**config.mk**
```make
export PLATFORM = asap7
export DESIGN_NAME = tdm_audio_mixer
export DESIGN_NICKNAME = d
export VERILOG_FILES = /design/src/rtl/discrete_audio_pkg.sv /design/src/rtl/signed_saturator.sv /design/src/rtl/tdm_audio_mixer.sv
export SDC_FILE = /design/constraint.sdc
export NUM_CORES = 1
export LEC_CHECK = 0
export CORE_UTILIZATION = 25
export CORNER = BC
export CTS_CLUSTER_SIZE = 8
export DETAILED_ROUTE_END_ITERATION = 8
export DONT_BUFFER_PORTS = 1
export PLACE_DENSITY = 0.5
export REMOVE_ABC_BUFFERS = 1
export SLEW_MARGIN = 20
export SYNTH_ARGS = -nofsm -noshare
export SYNTH_HDL_FRONTEND = slang
export SYNTH_HIERARCHICAL = 1
export SYNTH_MINIMUM_KEEP_SIZE = 0
export SYNTH_SLANG_ARGS = --single-unit
```
**constraint.sdc**
```tcl
# times in ps, capacitances in fF
create_clock -name clk -period 770 [get_ports clk]
set_input_delay 154 -clock clk [delete_from_list [all_inputs] [get_ports clk]]
set_output_delay 154 -clock clk [all_outputs]
set_load 2 [all_outputs]
```
**src/rtl/discrete_audio_pkg.sv**
```systemverilog
// Shared constants and the mixer state encoding for the discrete audio blocks.
package discrete_audio_pkg;

  localparam int SAMPLE_W   = 16;
  localparam int GAIN_ONE   = 16384;
  localparam int SAMPLE_MAX = 32767;
  localparam int SAMPLE_MIN = -32768;

  typedef enum logic [1:0] {
    IDLE   = 2'd0,
    MAC    = 2'd1,
    ROUND  = 2'd2,
    OUTPUT = 2'd3
  } mix_state_e;

endpackage

```
**src/rtl/signed_saturator.sv**
```systemverilog
// Combinational clamp of a wide signed value into the 16-bit sample range.
module signed_saturator
  import discrete_audio_pkg::*;
#(
  parameter int IN_W = 20
) (
  input  logic signed [IN_W-1:0]     din_i,
  output logic signed [SAMPLE_W-1:0] dout_o
);

  localparam logic signed [IN_W-1:0] MAX_V = IN_W'(SAMPLE_MAX);
  localparam logic signed [IN_W-1:0] MIN_V = IN_W'(SAMPLE_MIN);

  always_comb begin
    if (din_i > MAX_V) begin
      dout_o = SAMPLE_W'(SAMPLE_MAX);
    end else if (din_i < MIN_V) begin
      dout_o = SAMPLE_W'(SAMPLE_MIN);
    end else begin
      dout_o = din_i[SAMPLE_W-1:0];
    end
  end

endmodule

```
**src/rtl/tdm_audio_mixer.sv**
```systemverilog
// Time-multiplexed N-channel gain mixer: one shared 16x16 multiplier walks the
// channels after each sample strobe, then rounds, clamps and publishes the mix.
module tdm_audio_mixer
  import discrete_audio_pkg::*;
#(
  parameter int NUM_CHANNELS   = 4,
  parameter int GAIN_FRAC_BITS = 14
) (
  input  logic                                 clk,
  input  logic                                 I_RSTn,
  input  logic                                 audio_clk_en,
  input  logic [NUM_CHANNELS*SAMPLE_W-1:0]     in,
  input  logic [NUM_CHANNELS*SAMPLE_W-1:0]     gain,
  output logic signed [SAMPLE_W-1:0]           out,
  output logic                                 out_valid,
  output logic                                 overrun
);

  // Headroom bits so the sum of NUM_CHANNELS full-scale products cannot wrap.
  localparam int ACC_W = 32 + $clog2(NUM_CHANNELS);
  localparam int IDX_W = $clog2(NUM_CHANNELS);
  localparam logic [IDX_W-1:0] LAST_IDX = IDX_W'(NUM_CHANNELS - 1);

  mix_state_e                  state_q, state_d;
  logic signed [SAMPLE_W-1:0]  in_q   [NUM_CHANNELS];
  logic signed [SAMPLE_W-1:0]  in_d   [NUM_CHANNELS];
  logic signed [SAMPLE_W-1:0]  gain_q [NUM_CHANNELS];
  logic signed [SAMPLE_W-1:0]  gain_d [NUM_CHANNELS];
  logic signed [ACC_W-1:0]     acc_q, acc_d;
  logic [IDX_W-1:0]            idx_q, idx_d;
  logic signed [SAMPLE_W-1:0]  res_q, res_d;
  logic signed [SAMPLE_W-1:0]  out_q, out_d;
  logic                        vld_q, vld_d;
  logic                        ovr_q, ovr_d;

  logic signed [31:0]          prod;
  logic signed [ACC_W-1:0]     prod_ext;
  logic signed [ACC_W-1:0]     rounded;
  logic signed [SAMPLE_W-1:0]  sat_out;

  function automatic logic signed [ACC_W-1:0] round_half_up(
    input logic signed [ACC_W-1:0] v
  );
    logic signed [ACC_W-1:0] half;
    half                   = '0;
    half[GAIN_FRAC_BITS-1] = 1'b1;
    return (v + half) >>> GAIN_FRAC_BITS;
  endfunction

  assign prod     = in_q[idx_q] * gain_q[idx_q];
  assign prod_ext = {{(ACC_W-32){prod[31]}}, prod};
  assign rounded  = round_half_up(acc_q);

  signed_saturator #(.IN_W(ACC_W)) u_sat (
    .din_i  (rounded),
    .dout_o (sat_out)
  );

  always_comb begin
    state_d = state_q;
    in_d    = in_q;
    gain_d  = gain_q;
    acc_d   = acc_q;
    idx_d   = idx_q;
    res_d   = res_q;
    out_d   = out_q;
    vld_d   = 1'b0;
    ovr_d   = ovr_q;

    // A strobe while a sample is in flight (including the OUTPUT cycle) is dropped.
    if (audio_clk_en && (state_q != IDLE)) begin
      ovr_d = 1'b1;
    end

    case (state_q)
      IDLE: begin
        if (audio_clk_en) begin
          for (int k = 0; k < NUM_CHANNELS; k++) begin
            in_d[k]   = in[SAMPLE_W*k +: SAMPLE_W];
            gain_d[k] = gain[SAMPLE_W*k +: SAMPLE_W];
          end
          acc_d   = '0;
          idx_d   = '0;
          state_d = MAC;
        end
      end
      MAC: begin
        acc_d = acc_q + prod_ext;
        if (idx_q == LAST_IDX) begin
          idx_d   = '0;
          state_d = ROUND;
        end else begin
          idx_d = idx_q + 1'b1;
        end
      end
      ROUND: begin
        res_d   = sat_out;
        state_d = OUTPUT;
      end
      OUTPUT: begin
        out_d   = res_q;
        vld_d   = 1'b1;
        state_d = IDLE;
      end
      default: state_d = IDLE;
    endcase
  end

  always_ff @(posedge clk) begin
    if (!I_RSTn) begin
      state_q <= IDLE;
      for (int k = 0; k < NUM_CHANNELS; k++) begin
        in_q[k]   <= '0;
        gain_q[k] <= '0;
      end
      acc_q <= '0;
      idx_q <= '0;
      res_q <= '0;
      out_q <= '0;
      vld_q <= 1'b0;
      ovr_q <= 1'b0;
    end else begin
      state_q <= state_d;
      in_q    <= in_d;
      gain_q  <= gain_d;
      acc_q   <= acc_d;
      idx_q   <= idx_d;
      res_q   <= res_d;
      out_q   <= out_d;
      vld_q   <= vld_d;
      ovr_q   <= ovr_d;
    end
  end

  assign out       = out_q;
  assign out_valid = vld_q;
  assign overrun   = ovr_q;

endmodule

```
==> results.py, run 1 <==
metrics = {
    "outcome": {
        "status": "complete, no violations",
    },
    "critical_path": {
        "crit_fanout": 34,
        "crit_top_cell": "FAx1",
        "reg2reg_depth": 28,
        "startpoint": "idx_q[0]$_SDFFE_PN0P_",
        "crit_end": "acc_q[27]$_SDFFE_PN0P_",
        "reg2reg_to": "acc_q[27]$_SDFFE_PN0P_",
        "criticalPathCategory": "register to register",
        "critPathCaptureType": "register",
        "critPathArrivalTime_ps": 794,
        "start_kind": "register",
        "required_ps": 820,
        "critPathMaxStageDelay_ps": 66,
        "reg2reg_slack_ps": 26,
        "r2r_start": "idx_q[0]$_SDFFE_PN0P_",
        "crit_slowest_cell": "FAx1",
    },
    "drt": {
        "dr_total_vias": 18900,
        "top_layer": "M5",
        "drc": 0,
        "drt_iter0_markers": 397,
        "drtPass1Iterations": 4,
        "antenna_left": 0,
        "wl_per_cell_um": 2.34,
        "wl_um": 6570,
        "drt-m2-wl_um": 2890,
        "wl_m3_um": 3020,
        "dr_wl_m4_um": 388,
        "via_per_inst": 6.72,
    },
    "global_route": {
        "first_global_vias": 18000,
        "grt_max_degree": 173,
        "track_usage_pct": 6.20,
        "overflow": 0,
        "grt_pass1_wl_um": 10200,
    },
    "synth": {
        "yosys-top-cells-area": "DFFHQNx1 20%, FAx1 19%, NAND2x1 7.9%",
        "yosysWarningCount": 33,
        "ys_seq_area_share_pct": 19.7,
        "synth-seq-cells": 200,
        "yosysTopAreaCell": "DFFHQNx1",
        "syn_area_um2": 296,
        "yosys-top-cells-count": "524 x INVx1, 277 x FAx1, 268 x NAND2x1, 224 x AND2x2, 200 x DFFHQNx1",
        "syn_inst": 2508,
        "syn_area_per_cell_um2": 0.118,
        "synth_ff_type": "DFFHQNx1",
        "async_flop_share_pct": 0,
        "yosysMostFrequentCell": "INVx1",
        "synth_cell_types": 42,
        "synth_top_area_share_pct": 19.7,
    },
    "worst_hold_path": {
        "hold_class": "register to register",
        "worstHoldStart": "res_q[9]$_SDFFE_PN0P_",
    },
    "cells_and_area": {
        "antenna_cells": 0,
        "area_delta_synth_final_pct": 6.04,
        "drive_above_1_share_pct": 36.3,
        "num-fill-cells": 5356,
        "fin_nets": 2888,
    },
    "clocking": {
        "cts.clk_slew.worst_paths_ps": 16,
        "insertion_delay_ps": 69,
        "cts.htree.levels": 4,
        "cts_buffers": 17,
        "cts_tree": "done",
        "ctsHoldBuffers": 0,
        "numClockSinks": 200,
        "cts_buffer_depth": 2,
        "clock-root-buffer": "BUFx8",
    },
    "sta": {
        "finClkSkew_ps": 10.3,
        "fin_ws_ps": 26.2,
        "slew_violations": 0,
        "fmax_mhz": 1340,
        "worst_pin_slew_ps": 283,
        "max-slew-margin-rel_pct": 11.5,
        "timing.setup.tns_ps": 0,
        "period_needed_ps": 744,
        "post-route-period-util_pct": 96.6,
        "hold_viol": 0,
        "finalSetupViolCount": 0,
    },
    "placement": {
        "dp_hpwl_um": 5330,
        "post-place-ws_ps": -20.4,
        "place_congestion": 0.570,
        "io_buffers": 0,
    },
    "job": {
        "cap_violations": 0,
    },
    "floorplanning": {
        "rows": 127,
        "die_h_um": 36.4,
        "core_um2": 1180,
        "initial_utilization_pct": 25.1,
        "ios": 149,
        "die_area_um2": 1320,
        "die_x_um": 36.4,
    },
    "power": {
        "power_density_nw_per_um2": 10600,
        "vdd_drop_max_mv": 4.25,
        "total_power_mw": 3.32,
        "p_leak_nw": 228,
    },
}
## cell usage in the layout, fill, tap and decap left out, types with 3 or more instances in the layout
cell type,Yosys,layout
AOI21x1,17,17
OR2x2,69,69
BUFx6f,5,18
AND3x1,33,33
XOR2x2,85,85
AO31x2,4,4
INVx5,1,3
FAx1,277,277
XNOR2x2,86,86
BUFx16f,0,18
AO21x1,54,53
INVx1,524,524
OA21x2,30,30
OA211x2,183,183
DFFHQNx1,200,199
INVx8,0,4
AND2x2,224,224
AO211x2,7,7
NAND2x1,268,266
AO32x1,13,13
AO221x1,3,3
AO21x2,13,14
OR3x1,26,25
MAJx2,52,52
AO22x1,4,4
BUFx3,2,87
AND4x1,11,11
OAI22x1,37,37
OR4x1,4,4
OAI21x1,43,43
NOR2x1,67,67
## worst max-delay path: cells and delay by family (launching register included)
kind,cells,cell delay [ps]
buffers and inverters,8,133
and+or+nand+nor,5,80
DFF,1,46
adders and majority gates,7,248
xor gates and xnor gates,2,55
AOI/OAI and AO/OA,6,132
## report_power, final
group	switching (mW)	total [mW]	internal (mW)
registers	0.0529	0.512	0.459
clock network	0.200	0.462	0.262
logic	1.19	2.34	1.15
## state kept, by name, indices dropped and copies added (netlist names)
| signal | flops |
|---|---|
| state_q | 2 |
| acc_q | 34 |
| out | 16 |
| out_valid | 1 |
| idx_q | 2 |
| overrun | 1 |
| res_q | 16 |
| in_q | 64 |
| gain_q | 64 |
## metal layers
| layer | GRT usage (%) | vias up |
|---|---|---|
| M3 | 11.5 | 713 |
| M7 | 0 | - |
| M4 | 1.51 | 139 |
| M6 | 0 | 0 |
| M1 | - | 7091 |
| M2 | 15.5 | 11000 |
| M5 | 1.91 | 0 |
## final cells by class
| type | instances | area, µm² | area share, % |
|---|---|---|---|
| Multi-Input combinational cell | 1626 | 203 | 64.7 |
| Sequential cell | 200 | 58.3 | 18.6 |
| Inverter | 526 | 23.1 | 7.36 |
| Timing Repair Buffer | 109 | 11.1 | 3.54 |
| Tap cell | 318 | 9.27 | 2.96 |
| Clock buffer | 21 | 6.49 | 2.07 |
| Clock inverter | 11 | 2.57 | 0.818 |
## worst min path at each step
stage	to	slack, ps	depth (start not counted)
finish	out[9]$_SDFFE_PN0P_	31	1
global route	out[9]$_SDFFE_PN0P_	34	1
CTS	out[9]$_SDFFE_PN0P_	31	1
detailed placement	out[11]$_SDFFE_PN0P_	36	1
global placement	out[12]$_SDFFE_PN0P_	36	1
floorplan	out[0]$_SDFFE_PN0P_	35	1
## metrics by stage
step                      hold WS, ps  cells  cell area (µm²)  util (%)
after global placement           35.5   2754              302      25.6
after detailed placement         35.7   2754              302      25.6
after global routing             33.5   2811              314      26.6
after floorplan                  34.6   2352              284         -
final                            31.3   2811              314      26.6
after CTS                        30.8   2793              311      26.4
## kinds of logic after synthesis
group | count (synthesis) | share of synthesized area, %
fa+ha+maj | 329 | 21.4
compound gates | 413 | 16.5
buf+inv | 682 | 11.8
simple gates | 711 | 21.2
xor+xnor | 173 | 9.39
flops | 200 | 19.7
## what timing repair did
action,4_1_cts,5_1_grt
setup buffers,7,17
endpoints found under the hold margin,0,0
setup endpoints to repair,7,14
pin swaps,4,17
gates resized for setup,0,5
(Power assumes the default switching activity.)
==> inputs of run 2 (changes only) <==
SLEW_MARGIN = not set   (was 20)
SYNTH_HIERARCHICAL = not set   (was 1)
SYNTH_MINIMUM_KEEP_SIZE = not set   (was 0)
==> run 2 against run 1 <==
Against the previous run: sequential cell count unchanged; clock power is 1% higher; final area is 0.75% lower; hold slack is essentially flat; utilization is 0.093 points higher; via count is 0.12% higher; global-route usage about the same; non-clock buffer count down 14; critical path depth is 2 lower; critical endpoint is now acc_q[32]$_SDFFE_PN0P_; largest power group unchanged.
==> results.py, run 2 <==
metrics = {
    "global_route": {
        "track_usage_pct": 6.24,
        "grt_pass1_wl_um": 10200,
        "grt_max_degree": 178,
        "first_global_vias": 17800,
        "overflow": 0,
    },
    "sta": {
        "finalSetupViolCount": 0,
        "hold-worst-slack_ps": 31.3,
        "period_needed_ps": 734,
        "post-route-period-util_pct": 95.4,
        "max-slew-margin-rel_pct": 15.6,
        "hold_viol": 0,
        "timing.setup.tns_ps": 0,
        "rsz0062_at_grt": "no",
        "fmax_mhz": 1360,
        "slew_violations": 0,
        "worst_pin_slew_ps": 270,
        "finClkSkew_ps": 9.31,
    },
    "clocking": {
        "cts_buffers": 17,
        "cts_tree": "done",
        "ctsHoldBuffers": 0,
        "cts_buffer_depth": 2,
        "cts_resized": 0,
        "insertion_delay_ps": 68,
        "cts.clk_slew.worst_paths_ps": 14,
        "postCtsSetupRepairBufs": 0,
        "cts.htree.levels": 4,
        "clock-root-buffer": "BUFx8",
        "numClockSinks": 200,
    },
    "cells_and_area": {
        "fin_nets": 2877,
        "multiInputGateArea_um2": 200,
        "seq_area_um2": 58.3,
        "postLayoutCoreUtil_pct": 26.7,
        "area_delta_synth_final_pct": 5.77,
        "reg_top3": "gain_q (64), in_q (64), acc_q (34)",
        "antenna_cells": 0,
        "final_cell_mix": "544 x INVx1, 277 x FAx1, 256 x NAND2x1, 219 x AND2x2, 199 x DFFHQNx1",
        "layout_commonest_cell": "INVx1",
        "drive_above_1_share_pct": 35.6,
        "final_cell_area_um2": 311,
        "num-fill-cells": 5292,
    },
    "power": {
        "vdd_drop_max_mv": 3.90,
        "switchingPower_mw": 1.49,
        "power_density_nw_per_um2": 10800,
        "comb_power_share_pct": 70.7,
        "p_leak_nw": 226,
        "total_power_mw": 3.35,
        "seqPwrFrac_pct": 15.4,
        "power_frac_clock_pct": 13.9,
        "p_int_mw": 1.86,
        "p_sw_share_pct": 44.5,
    },
    "synth": {
        "synth-seq-cells": 200,
        "yosys.area_share.adder_pct": 21.6,
        "yosysTopAreaCell": "DFFHQNx1",
        "syn_inst": 2513,
        "syn_area_per_cell_um2": 0.117,
        "synth_ff_type": "DFFHQNx1",
        "yosysMostFrequentCell": "INVx1",
        "ys_seq_area_share_pct": 19.8,
        "yosys-top-cells-area": "DFFHQNx1 20%, FAx1 19%, INVx1 8.1%",
        "yosysWarningCount": 1,
        "synth_top_area_share_pct": 19.8,
        "synth-simple-area-share_pct": 20.9,
        "syn_area_um2": 294,
        "synth_compound_area_share_pct": 16.3,
        "synth_comb_area_leader": "adder cells",
        "yosys-top-cells-count": "544 x INVx1, 277 x FAx1, 256 x NAND2x1, 219 x AND2x2, 200 x DFFHQNx1",
        "synthXorXnorAreaFrac_pct": 9.27,
        "synth_cell_types": 41,
        "async_flop_share_pct": 0,
    },
    "drt": {
        "drc": 0,
        "dr_total_vias": 18900,
        "antenna_left": 0,
        "drt_iter0_markers": 440,
        "via_per_inst": 6.76,
        "wl_um": 6590,
        "drtPass1Iterations": 4,
        "wl_per_cell_um": 2.35,
    },
    "critical_path": {
        "start_kind": "register",
        "critPathCaptureType": "register",
        "critPathArrivalTime_ps": 784,
        "worst-path-buf-inv": 7,
        "cp_top_family": "adder cells",
        "critPathMaxStageDelay_ps": 63,
        "crit_fanout": 35,
        "crit_slowest_cell": "FAx1",
        "required_ps": 820,
        "criticalPathCategory": "register to register",
    },
    "floorplanning": {
        "core_um2": 1160,
        "die_h_um": 36.3,
        "ios": 149,
        "die_area_um2": 1320,
        "die_x_um": 36.3,
        "initial_utilization_pct": 25.3,
        "rows": 126,
    },
    "outcome": {
        "status": "complete, no violations",
    },
    "placement": {
        "dp_hpwl_um": 5270,
        "place_congestion": 0.549,
        "io_buffers": 0,
        "place_area_um2": 299,
    },
    "job": {
        "cap_violations": 0,
    },
    "worst_hold_path": {
        "hold_class": "register to register",
    },
}
[run 2: final timing paths]
path	slack, ps	cells after the start	start	end
worst max-delay path	36	26	idx_q[1]$_SDFFE_PN0P_	acc_q[32]$_SDFFE_PN0P_
worst min-delay path	31	1	res_q[4]$_SDFFE_PN0P_	out[4]$_SDFFE_PN0P_
worst max register to register	36	26	idx_q[1]$_SDFFE_PN0P_	acc_q[32]$_SDFFE_PN0P_
worst min register to register	31	1	res_q[4]$_SDFFE_PN0P_	out[4]$_SDFFE_PN0P_
[run 2: per-stage QoR]
| step | setup WS, ps | cells |
|---|---|---|
| after detailed placement | 5.95 | 2747 |
| after floorplan | -360 | 2355 |
| final | 35.5 | 2798 |
| after global routing | 0.206 | 2798 |
| after global placement | 5.39 | 2747 |
| after CTS | 8.82 | 2779 |
[run 2: routing by layer]
| layer | wire, µm | up-vias | GRT usage [%] |
|---|---|---|---|
| M7 | 0 | - | 0 |
| M6 | 0 | 0 | 0 |
| M5 | 160 | 0 | 1.44 |
| M4 | 470 | 106 | 1.94 |
| M3 | 3080 | 726 | 11.5 |
| M2 | 2880 | 11000 | 15.6 |
| M1 | - | 7049 | - |
[run 2: final cells by class]
type	instances	area share (%)
inverters	545	7.66
clock buffers	18	1.85
flip-flops and latches	200	18.7
multi-input cells	1610	64.4
clock inverters	14	1.41
repair buffers	95	3.03
well taps	316	2.96
[run 2: kinds of logic (layout without fill, tap and decap cells)]
| logic type | count (synthesis) | in the layout |
|---|---|---|
| DFF | 200 | 200 |
| xor gates and xnor gates | 170 | 170 |
| AOI/OAI and AO/OA | 415 | 415 |
| and+or+nand+nor | 695 | 695 |
| buffers and inverters | 703 | 672 |
| adders and majority gates | 330 | 330 |
[run 2: power groups by stage]
stage / clock, mW / sequential (mW) / combinational, mW
3_3_place_gp: 0 / 0.531 / 2.28
5_1_grt: 0.492 / 0.520 / 2.49
3_5_place_dp: 0 / 0.531 / 2.28
2_1_floorplan: 0 / 0.521 / 2.11
4_1_cts: 0.481 / 0.518 / 2.29
6_report: 0.467 / 0.515 / 2.37
==> inputs of run 3 (changes only) <==
ABC_AREA = 1   (was not set)
RECOVER_POWER = 25   (was not set)
==> run 3 against run 2 <==
Against the previous run: the flow now finishes with violations (max-capacitance violations, max-slew violations); power shrank 5.4%; non-clock buffer count shrank 50; first-iteration DRC count grew 27%; hold slack gained 12 ps; cell count grew 6.5%; via count grew 2.5%.
==> results.py, run 3 <==
metrics = {
    "drt": {
        "dr_total_vias": 19400,
        "wl_per_cell_um": 2.25,
        "drtPass1Iterations": 4,
        "drc": 0,
        "wl_um": 6710,
        "wl_m3_um": 3080,
        "drt-m2-wl_um": 3010,
        "antenna_left": 0,
        "drt_iter0_markers": 558,
        "via_per_inst": 6.51,
        "dr_wl_m4_um": 493,
    },
    "cells_and_area": {
        "fin_cells": 2980,
        "postLayoutCoreUtil_pct": 26.1,
        "antenna_cells": 0,
        "final_cell_mix": "593 x INVx1, 353 x AND2x2, 277 x FAx1, 251 x NOR2x1, 199 x DFFHQNx1",
        "num-fill-cells": 5474,
        "reg_top3": "gain_q (64), in_q (64), acc_q (34)",
        "layout_commonest_cell": "INVx1",
        "drive_above_1_share_pct": 26.6,
        "area_delta_synth_final_pct": 3.44,
        "fin_nets": 3052,
    },
    "clocking": {
        "insertion_delay_ps": 74,
        "cts_resized": 0,
        "cts.htree.levels": 4,
        "cts_buffer_depth": 2,
        "clock-root-buffer": "BUFx8",
        "ctsHoldBuffers": 0,
        "cts.clk_slew.worst_paths_ps": 12,
        "numClockSinks": 200,
        "cts_tree": "done",
        "cts_buffers": 17,
    },
    "synth": {
        "synth_top_area_share_pct": 19.0,
        "syn_inst": 2723,
        "syn_area_um2": 307,
        "synth_ff_type": "DFFHQNx1",
        "synth_cell_types": 40,
        "syn_area_per_cell_um2": 0.113,
        "async_flop_share_pct": 0,
        "yosys-top-cells-area": "DFFHQNx1 19%, FAx1 18%, AND2x2 10%",
        "ys_seq_area_share_pct": 19.0,
        "yosysMostFrequentCell": "INVx1",
        "yosysTopAreaCell": "DFFHQNx1",
        "yosysWarningCount": 1,
        "yosys-top-cells-count": "593 x INVx1, 353 x AND2x2, 277 x FAx1, 251 x NOR2x1, 200 x DFFHQNx1",
        "synth-seq-cells": 200,
    },
    "power": {
        "power_frac_clock_pct": 13.1,
        "p_sw_share_pct": 47.0,
        "vdd_drop_max_mv": 2.58,
        "switchingPower_mw": 1.49,
        "comb_power_share_pct": 71.0,
        "p_leak_nw": 227,
        "total_power_mw": 3.17,
        "power_density_nw_per_um2": 9990,
        "seqPwrFrac_pct": 15.8,
        "p_int_mw": 1.68,
    },
    "critical_path": {
        "required_ps": 814,
        "reg2reg_depth": 26,
        "critPathArrivalTime_ps": 791,
        "crit_top_cell": "INVx1",
        "crit_fanout": 39,
        "startpoint": "idx_q[0]$_SDFFE_PN0P_",
        "crit_slowest_cell": "DFFHQNx2",
        "criticalPathCategory": "register to register",
        "r2r_start": "idx_q[0]$_SDFFE_PN0P_",
        "critPathMaxStageDelay_ps": 55,
        "start_kind": "register",
        "critPathCaptureType": "register",
    },
    "global_route": {
        "overflow": 0,
        "grt_max_degree": 156,
        "grt_pass1_wl_um": 10500,
        "first_global_vias": 18500,
        "track_usage_pct": 6.02,
    },
    "sta": {
        "max-slew-margin-rel_pct": -101,
        "fin_ws_ps": 23.4,
        "hold_viol": 0,
        "fmax_mhz": 1340,
        "finClkSkew_ps": 17.9,
        "worst_pin_slew_ps": 643,
        "period_needed_ps": 747,
        "hold-worst-slack_ps": 43.2,
        "finalSetupViolCount": 0,
        "slew_violations": 91,
        "rsz0062_at_grt": "no",
        "post-route-period-util_pct": 97.0,
    },
    "job": {
        "cap_violations": 1,
    },
    "floorplanning": {
        "core_um2": 1220,
        "initial_utilization_pct": 25.2,
        "die_x_um": 37.1,
        "rows": 129,
        "die_h_um": 37.1,
        "ios": 149,
        "die_area_um2": 1370,
    },
    "worst_hold_path": {
        "hold_class": "register to register",
        "worstHoldStart": "res_q[12]$_SDFFE_PN0P_",
        "holdPathStages": 1,
    },
    "placement": {
        "place_congestion": 0.556,
        "dp_hpwl_um": 5420,
        "post-place-ws_ps": 34.2,
        "io_buffers": 0,
        "placedCellCount": 2936,
    },
    "outcome": {
        "violations": "max-capacitance violations, max-slew violations",
        "status": "complete, but fails checks",
    },
}
run 3: cell count changes after synthesis, moves of 31 or more:
cell,before,now
INVx1,544,593
AOI21x1,13,62
XOR2x2,85,136
OR2x2,71,3
MAJx2,53,9
AO21x1,62,183
NAND2x1,256,175
XNOR2x2,84,13
OA211x2,183,35
NOR2x1,64,251
AND2x2,219,353
OAI22x1,36,5
run 3: worst paths after layout:
path                            slack [ps]                      to
worst min-delay path                    43  res_q[12]$_SDFFE_PN0P_
worst max register to register          23  acc_q[31]$_SDFFE_PN0P_
worst max-delay path                    23  acc_q[31]$_SDFFE_PN0P_
worst min register to register          43  res_q[12]$_SDFFE_PN0P_
run 3: cells by family (layout without fill, tap and decap cells):
kind of cell	after synthesis	count (layout)	share of synthesized area (%)
and+or+nand+nor	899	899	26.4
buffers and inverters	742	676	12.3
AOI/OAI and AO/OA	444	444	15.6
adders and majority gates	286	286	18.8
DFF	200	200	19.0
xor gates and xnor gates	152	152	7.95
run 3: critical path: cells and delay by family (launching register included):
family	cells	cell delay, ps
flip-flops	1	55
XOR/XNOR	2	77
adder cells (fa/ha/maj)	4	146
AO/OA/AOI/OAI	6	113
buffers and inverters	7	136
AND/OR/NAND/NOR	7	135
run 3: final cells by class:
class                   count  area [µm²]  share of cell area (%)
clock buffers              20        5.85                    1.84
clock inverters            12        2.27                   0.716
inverters                 599        26.4                    8.31
multi-input cells        1781         211                    66.5
flip-flops and latches    200        58.3                    18.4
repair buffers             45        4.32                    1.36
well taps                 323        9.42                    2.96
run 3: power groups by stage:
stage          registers (mW)  logic (mW)  clock network (mW)
3_3_place_gp            0.516        2.20                   0
6_report                0.503        2.25               0.417
2_1_floorplan           0.516        2.02                   0
3_5_place_dp            0.516        2.20                   0
4_1_cts                 0.503        2.21               0.428
5_1_grt                 0.505        2.37               0.439
run 3: what timing repair did:
| item | in CTS | in global routing |
|---|---|---|
| endpoints found under the setup margin | 0 | 13 |
| setup buffers | 0 | 11 |
| endpoints found under the hold margin | 0 | 0 |
run 3: per-layer routing:
| metal | track usage, % | part of all wire [%] | up-vias |
|---|---|---|---|
| M7 | 0 | 0 | - |
| M6 | 0 | 0 | 0 |
| M5 | 1.18 | 1.9 | 0 |
| M4 | 1.94 | 7.3 | 89 |
| M3 | 11.2 | 46 | 670 |
| M2 | 15.2 | 45 | 11200 |
| M1 | - | - | 7462 |
run 3: metrics by stage:
step | TNS, ps | area [µm²]
after floorplan | -2802 | 296
after global placement | 0 | 309
after detailed placement | 0 | 309
after CTS | 0 | 317
after global routing | 0 | 318
final | 0 | 318
